===== config.mk =====
export PLATFORM = asap7
export DESIGN_NAME = flash_loader
export DESIGN_NICKNAME = d
export VERILOG_FILES = /design/src/rtl/flash_loader.sv
export SDC_FILE = /design/constraint.sdc
export NUM_CORES = 1
export LEC_CHECK = 0
export ABC_CLOCK_PERIOD_IN_PS = 353
export BUFFER_PORTS_ARGS = -buffer_cell BUFx2_ASAP7_75t_R
export CAP_MARGIN = 20
export CORE_MARGIN = 2
export CORE_UTILIZATION = 30
export CORNER = BC
export DETAILED_ROUTE_END_ITERATION = 8
export PLACE_DENSITY = 0.6
export SKIP_LAST_GASP = 1
export SYNTH_ARGS = -nofsm -noshare
export SYNTH_HDL_FRONTEND = slang
export SYNTH_SLANG_ARGS = --single-unit

===== constraint.sdc =====
# times in ps, capacitances in fF
create_clock -name CLK -period 353 [get_ports CLK]
set_input_delay 17.65 -clock CLK [delete_from_list [all_inputs] [get_ports CLK]]
set_output_delay 17.65 -clock CLK [all_outputs]
set_load 1 [all_outputs]

===== src/rtl/flash_loader.sv =====
// Streams a length-prefixed, checksummed image from the SPI flash reader into RAM.
// Word 0 = payload length N, words 1..N = payload, word N+1 = checksum (sum mod 2^DATA_W).
module flash_loader #(
    parameter int ADDR_W = 12,
    parameter int DATA_W = 16
) (
    input  logic              CLK,
    input  logic              RST,
    input  logic              START,
    input  logic              FLASH_NEW_DATA,
    input  logic [DATA_W-1:0] FLASH_DATA,
    input  logic              FLASH_IDLE,
    output logic [ADDR_W-1:0] RAM_ADDR,
    output logic [DATA_W-1:0] RAM_DATA,
    output logic              RAM_WREN,
    output logic              BUSY,
    output logic              DONE,
    output logic              ERR,
    output logic [ADDR_W:0]   WORDS
);

    typedef enum logic [2:0] {
        S_IDLE, S_HDR, S_LOAD, S_SUM, S_DONE, S_ERR
    } state_t;

    // Header compare needs room for both the flash word and 2^ADDR_W.
    localparam int CMP_W = (DATA_W > ADDR_W + 1) ? DATA_W : ADDR_W + 1;

    state_t            state, state_nx;
    logic [ADDR_W:0]   n_len;
    logic [ADDR_W-1:0] addr;
    logic [DATA_W-1:0] sum;
    logic [ADDR_W:0]   words_inc;
    logic [CMP_W-1:0]  hdr_ext;
    logic [CMP_W-1:0]  n_limit;
    logic              restart;

    assign hdr_ext   = CMP_W'(FLASH_DATA);
    assign n_limit   = CMP_W'(1) << ADDR_W;
    assign words_inc = WORDS + (ADDR_W + 1)'(1);
    assign restart   = START && (state == S_IDLE || state == S_DONE || state == S_ERR);

    assign BUSY = (state == S_HDR) || (state == S_LOAD) || (state == S_SUM);
    assign DONE = (state == S_DONE);
    assign ERR  = (state == S_ERR);

    always_comb begin
        state_nx = state;
        case (state)
            S_IDLE, S_DONE, S_ERR: begin
                if (START) state_nx = S_HDR;
            end
            S_HDR: begin
                if (FLASH_NEW_DATA) begin
                    if (hdr_ext > n_limit)      state_nx = S_ERR;
                    else if (hdr_ext == '0)     state_nx = S_SUM;
                    else                        state_nx = S_LOAD;
                end else if (FLASH_IDLE) begin
                    state_nx = S_ERR;
                end
            end
            S_LOAD: begin
                if (FLASH_NEW_DATA) begin
                    if (words_inc == n_len) state_nx = S_SUM;
                end else if (FLASH_IDLE) begin
                    state_nx = S_ERR;
                end
            end
            S_SUM: begin
                if (FLASH_NEW_DATA)  state_nx = (FLASH_DATA == sum) ? S_DONE : S_ERR;
                else if (FLASH_IDLE) state_nx = S_ERR;
            end
            default: state_nx = S_IDLE;
        endcase
    end

    always_ff @(posedge CLK) begin
        if (RST) begin
            state    <= S_IDLE;
            n_len    <= '0;
            addr     <= '0;
            sum      <= '0;
            WORDS    <= '0;
            RAM_ADDR <= '0;
            RAM_DATA <= '0;
            RAM_WREN <= 1'b0;
        end else begin
            state    <= state_nx;
            RAM_WREN <= 1'b0;
            if (restart) begin
                addr  <= '0;
                sum   <= '0;
                WORDS <= '0;
            end
            if (state == S_HDR && FLASH_NEW_DATA) n_len <= hdr_ext[ADDR_W:0];
            // Address wraps to 0 only after the 2^ADDR_W-th word, which is also the last.
            if (state == S_LOAD && FLASH_NEW_DATA) begin
                RAM_WREN <= 1'b1;
                RAM_ADDR <= addr;
                RAM_DATA <= FLASH_DATA;
                sum      <= sum + FLASH_DATA;
                addr     <= addr + ADDR_W'(1);
                WORDS    <= words_inc;
            end
        end
    end

endmodule


==> flow_metrics.py, run 1 <==
metrics = {
    "drt": {
        "drc": 0,
        "wl_m4_um": 106,
        "wl_m2_um": 735,
        "wire_per_inst_um": 2.10,
        "drt_iter0_drc": 108,
        "wl_m3_um": 807,
        "num_vias": 5571,
        "first_pass_iters": 4,
        "via_per_inst": 6.89,
        "ant_nets": 0,
        "wl_um": 1700,
    },
    "layout": {
        "final_util_pct": 34.5,
        "final_cell_mix": "INVx1 (94), DFFHQNx1 (86), BUFx2 (80), NAND2x1 (58), OA211x2 (44)",
        "nNetsFinal": 711,
        "layout-drive-gt1-share_pct": 40.3,
        "final_common_cell": "INVx1",
        "diodes": 0,
        "areaGrowthSynthToFinish_pct": 11.9,
    },
    "placement": {
        "place_congestion": 0.551,
        "place.detailed.hpwl_um": 1260,
        "portBuffers": 65,
        "dp_worst_setup_slack_ps": 38.4,
    },
    "yosys": {
        "synth_cell_types": 40,
        "synth_area_leaders": "DFFHQNx1 (32%), XNOR2x2 (8.3%), OA211x2 (6.6%)",
        "yosysWarnings": 1,
        "synthCells": 626,
        "syn_area_per_cell_sq_um": 0.123,
        "synth-seq-cells": 86,
        "synth_area_sq_um": 77.2,
        "synth_top_area_share_pct": 32.5,
        "synth_top_area_cell": "DFFHQNx1",
        "seq_area_frac_synth_pct": 32.5,
        "synth.net_count": 648,
    },
    "sta": {
        "finalClockSkew_ps": 3.35,
        "fmax_ghz": 3.22,
        "setup_tns_ps": 0,
        "finalHoldViolCount": 0,
        "drv_slew": 0,
        "period_needed_ps": 311,
        "timing.hold.ws_ps": 4.71,
        "final.period_utilization_pct": 88.0,
        "grt_setup_unrepaired": "false",
        "setup_ws_ps": 42.4,
        "setup_viol": 0,
        "tightest_slew_ps": 139,
        "relSlewSlack_pct": 56.7,
    },
    "clock_network": {
        "htreeDepth": 3,
        "post_cts.repair.setup_buffers": 0,
        "cts_buffers": 9,
        "clockBufferDepth": 2,
        "cts-root-buf": "BUFx4",
        "cts_sinks": 86,
        "clk_transition_reported_paths_ps": 20,
        "clock_latency_ps": 50,
        "cts_tree": "done",
    },
    "run": {
        "max_cap_violations": 0,
    },
    "floorplan": {
        "die_area_sq_um": 402,
        "dieHeight_um": 20.0,
        "core-area_sq_um": 250,
        "ios": 66,
        "initial_utilization_pct": 30.9,
        "die_w_um": 20.0,
        "num_rows": 58,
    },
    "critical_path": {
        "critPathBufInv": 0,
        "worstPathArrival_ps": 354,
        "path_depth": 9,
        "crit_chain": "OR4x2, OR4x2, OR3x2, OR3x2, NOR2x1, XNOR2x2, AND5x1, AO21x2, OA211x2",
        "worstReg2RegStart": "WORDS[0]",
        "r2r_cells": 9,
        "crit_path_start_kind": "flop",
        "crit_slowest_cell": "DFFHQNx1",
        "end_kind": "flop",
        "required_ps": 396,
        "slowest_delay_ps": 54,
        "critical_path_class": "reg -> reg",
        "critical-path-top-delay-family": "simple AND/OR/NAND/NOR gates",
        "reg2reg_setup_slack_ps": 42,
        "critPathMaxFanout": 7,
        "rr_endpoint": "state[0]",
    },
    "global_routing": {
        "grt_pass1_wl_um": 2670,
        "grt_start_max_net_pins": 34,
        "grt_use_total_pct": 5.09,
        "grt-ovfl-total": 0,
        "grt_pass1_vias": 5108,
    },
    "hold_path": {
        "holdCritPathClass": "in -> reg",
        "holdPathEnd": "RAM_DATA[0]",
        "worstHoldStart": "FLASH_DATA[0]",
        "hold-path-cell-count": 3,
    },
    "power": {
        "combPwrFrac_pct": 13.5,
        "p_sw_mw": 0.189,
        "p_per_area_nw_per_um2": 8480,
        "p_seq_share_pct": 51.7,
        "swShare_pct": 25.8,
        "p_leak_nw": 59.6,
        "clock_power_share_pct": 34.8,
        "ir_drop_mv": 3.39,
        "finalPower_mw": 0.733,
        "p_int_mw": 0.544,
    },
    "status": {
        "run_status": "completed",
    },
}
tightest hold or removal path, cell delays in order:
cell and delay [ps]:
BUFx2 10, BUFx2 20, OA21x2 19
worst max-delay path by stage:
stage                  start       end  slack, ps
floorplan           WORDS[1]  state[0]         49
global placement    WORDS[0]  state[0]         41
detailed placement  WORDS[0]  state[0]         38
CTS                 WORDS[0]  state[0]         43
global route        WORDS[0]  state[0]         35
finish              WORDS[0]  state[0]         42
final cells by class:
cell class	instances	area (sq um)
clock buffers	13	1.69
clock inverters	2	0.146
fillers	1225	164
inverters	94	4.11
multi-input cells	410	45.4
flip-flops and latches	86	25.1
well taps	116	3.38
repair buffers	88	6.66
kinds of logic after synthesis:
kind of cell    after synthesis  synth area share, %
simple gates                190                 22.9
compound gates              161                 24.0
buf+inv                     130                 8.78
flops                        86                 32.5
xor+xnor                     46                 9.57
fa+ha+maj                    13                 2.30
cell usage after synthesis, drive strengths merged:
cell type   n
AND5        4
OR2        13
AND2       18
OAI21       7
AO21       32
AO32        8
NOR3        1
OR5         7
OR4         9
AO31        1
FA          1
OA22        2
NAND2      58
OAI22       5
NOR2       15
AO211       2
MAJ        12
OA21       30
OR3        34
NAND3       4
XNOR2      41
AOI22       3
AOI21      17
AO221       6
AOI211      3
OA221       1
BUF        36
OA211      44
INV        94
AND4        4
AND3       23
DFFHQN     86
XOR2        5
registers in the layout, indices dropped and copies added, names as in the netlist:
name	flops
WORDS	13
RAM_DATA	16
sum	16
state	3
RAM_ADDR	12
n_len	13
addr	12
RAM_WREN	1
routing by layer:
metal	track usage (%)	vias to the layer above	share of wire [%]
M4	1.50	47	6.2
M7	0	-	0
M6	0	0	0
M3	9.89	217	47
M5	1.58	0	3.0
M2	11.8	3049	43
M1	-	2258	-
what timing repair did:
action                                 CTS  global route
endpoints found under the hold margin   16             0
hold buffers                            14             0
resized for setup                        0             0
metrics by stage:
step | std cells | cell area, sq um
2_1_floorplan | 626 | 77.2
3_3_place_gp | 780 | 83.6
3_5_place_dp | 780 | 83.6
4_1_cts | 809 | 86.5
5_1_grt | 809 | 86.5
6_report | 809 | 86.5
power by group through the flow:
stage / registers [mW] / logic (mW) / clock network [mW]
floorplan: 0.392 / 0.0790 / 0
global placement: 0.394 / 0.0957 / 0
detailed placement: 0.394 / 0.0955 / 0
CTS: 0.380 / 0.0993 / 0.260
global route: 0.380 / 0.103 / 0.269
finish: 0.379 / 0.0987 / 0.255
Note: power is estimated with default switching activity, not from simulation.
==> run 2, diff against run 1 <==
Settings changed: MAX_ROUTING_LAYER set to M5, RECOVER_POWER set to 50.
==> run 2 against run 1 <==
  * Worst setup slack improved by 0.70 ps
  * Final area shrank 0.35%
  * Largest cell class unchanged
  * Non-clock buffer count unchanged
  * Largest power group unchanged
  * Global-route usage is 1.6 points higher
  * Power is 4.0% lower
  * Via count decreased by 0.11%
  * Highest routed layer unchanged
  * Core utilization decreased by 0.12 points
  * First-iteration DRC count increased by 78%
  * Die area is the same
  * Register-to-register slack barely moved
==> flow_metrics.py, run 2 (synthesis gave the netlist of run 1 again) <==
metrics = {
    "sta": {
        "finalHoldViolCount": 0,
        "timing.hold.ws_ps": 4.80,
        "tightest_slew_ps": 141,
        "setup_viol": 0,
        "fmax_ghz": 3.23,
        "setup_tns_ps": 0,
        "period_needed_ps": 310,
        "grt_setup_unrepaired": "false",
        "drv_slew": 0,
        "relSlewSlack_pct": 55.9,
        "final.period_utilization_pct": 87.8,
        "finalClockSkew_ps": 3.48,
    },
    "drt": {
        "wire_per_inst_um": 2.10,
        "wl_m4_um": 108,
        "num_vias": 5565,
        "ant_nets": 0,
        "wl_m2_um": 740,
        "drc": 0,
        "first_pass_iters": 4,
        "wl_m3_um": 787,
        "drt_iter0_drc": 192,
        "wl_um": 1700,
        "via_per_inst": 6.88,
    },
    "hold_path": {
        "holdCritPathClass": "in -> reg",
    },
    "layout": {
        "largest_registers": "RAM_DATA: 16 flops, sum: 16 flops",
        "final_cell_mix": "INVx1 (94), DFFHQNx1 (86), BUFx2 (82), NAND2x1 (58), OA211x2 (44)",
        "areaGrowthSynthToFinish_pct": 11.5,
        "diodes": 0,
        "layout-drive-gt1-share_pct": 40.3,
        "nNetsFinal": 711,
        "final_common_cell": "INVx1",
    },
    "clock_network": {
        "cts-root-buf": "BUFx4",
        "cts_buffers": 9,
        "hold_buffers": 14,
        "ctsResizeCount": 0,
        "post_cts.repair.setup_buffers": 0,
        "clk_transition_reported_paths_ps": 20,
        "clock_latency_ps": 50,
        "htreeDepth": 3,
        "cts_sinks": 86,
        "clockBufferDepth": 2,
        "cts_tree": "done",
    },
    "floorplan": {
        "core-area_sq_um": 250,
        "num_rows": 58,
        "initial_utilization_pct": 30.9,
        "ios": 66,
        "dieHeight_um": 20.0,
        "die_w_um": 20.0,
        "die_area_sq_um": 402,
    },
    "global_routing": {
        "grt_pass1_wl_um": 2680,
        "grt_pass1_vias": 5057,
        "grt_use_total_pct": 6.64,
        "grt-ovfl-total": 0,
        "grt_start_max_net_pins": 34,
    },
    "critical_path": {
        "crit_path_start_kind": "flop",
        "critical_path_class": "reg -> reg",
        "critPathMaxFanout": 7,
        "worstPathArrival_ps": 353,
        "end_kind": "flop",
        "required_ps": 396,
    },
    "power": {
        "p_sw_mw": 0.190,
        "p_int_mw": 0.514,
        "p_per_area_nw_per_um2": 8170,
        "ir_drop_mv": 3.03,
        "p_leak_nw": 59.2,
        "finalPower_mw": 0.704,
        "p_seq_share_pct": 53.9,
        "swShare_pct": 26.9,
        "clock_power_share_pct": 32.1,
        "combPwrFrac_pct": 14.0,
    },
    "placement": {
        "place_congestion": 0.605,
        "place.detailed.hpwl_um": 1250,
        "portBuffers": 65,
    },
    "run": {
        "max_cap_violations": 0,
    },
    "status": {
        "run_status": "completed",
    },
}
## run 2: cell count changes in the layout (fill, tap and decap cells not counted), sizes merged
cell / previous run / this run
BUF: 101 / 100
INV: 96 / 97
## run 2: worst max-delay path: stages (launching register included)
cell	delay, ps
DFFHQNx1	53
OR4x2	45
OR4x2	40
OR3x2	32
OR3x2	33
NOR2x1	16
XNOR2x2	23
AND5x1	27
AO21x2	15
OA211x2	19
## run 2: metal layers
metal  up-vias  part of all wire (%)  global-route usage [%]
M2        3052                    44                    12.1
M3         205                    46                    9.58
M4          51                   6.4                    1.59
M1        2257                     -                       -
M5           0                   3.6                    1.66
M7           -                     0                       -
M6           0                     0                       -
## run 2: final cells by class
type | instances | area [sq um]
Fill cell | 1221 | 164
Sequential cell | 86 | 25.1
Inverter | 94 | 4.11
Clock inverter | 3 | 0.219
Multi-Input combinational cell | 410 | 45.4
Timing Repair Buffer | 88 | 6.63
Tap cell | 116 | 3.38
Clock buffer | 12 | 1.34
## run 2: worst paths after layout
kind         cells after the start  slack [ps]          end           from
max                              9          43     state[0]       WORDS[0]
min                              3           5  RAM_DATA[0]  FLASH_DATA[0]
max reg2reg                      9          43     state[0]       WORDS[0]
min reg2reg                      2          49      addr[5]        addr[5]
## run 2: power by group through the flow
stage,combinational [mW],clock [mW],sequential [mW]
6_report,0.0988,0.226,0.379
5_1_grt,0.104,0.240,0.379
4_1_cts,0.0991,0.229,0.380
3_5_place_dp,0.0953,0,0.394
3_3_place_gp,0.0957,0,0.394
2_1_floorplan,0.0790,0,0.392
## run 2: metrics by stage
step	area [sq um]	util (%)	setup WS [ps]	std cells
after floorplan	77.2	-	48.5	626
after global placement	83.6	33.4	41.2	780
after detailed placement	83.6	33.4	39.6	780
after CTS	86.2	34.4	44.5	809
after global routing	86.2	34.4	37.4	809
final	86.2	34.4	43.1	809
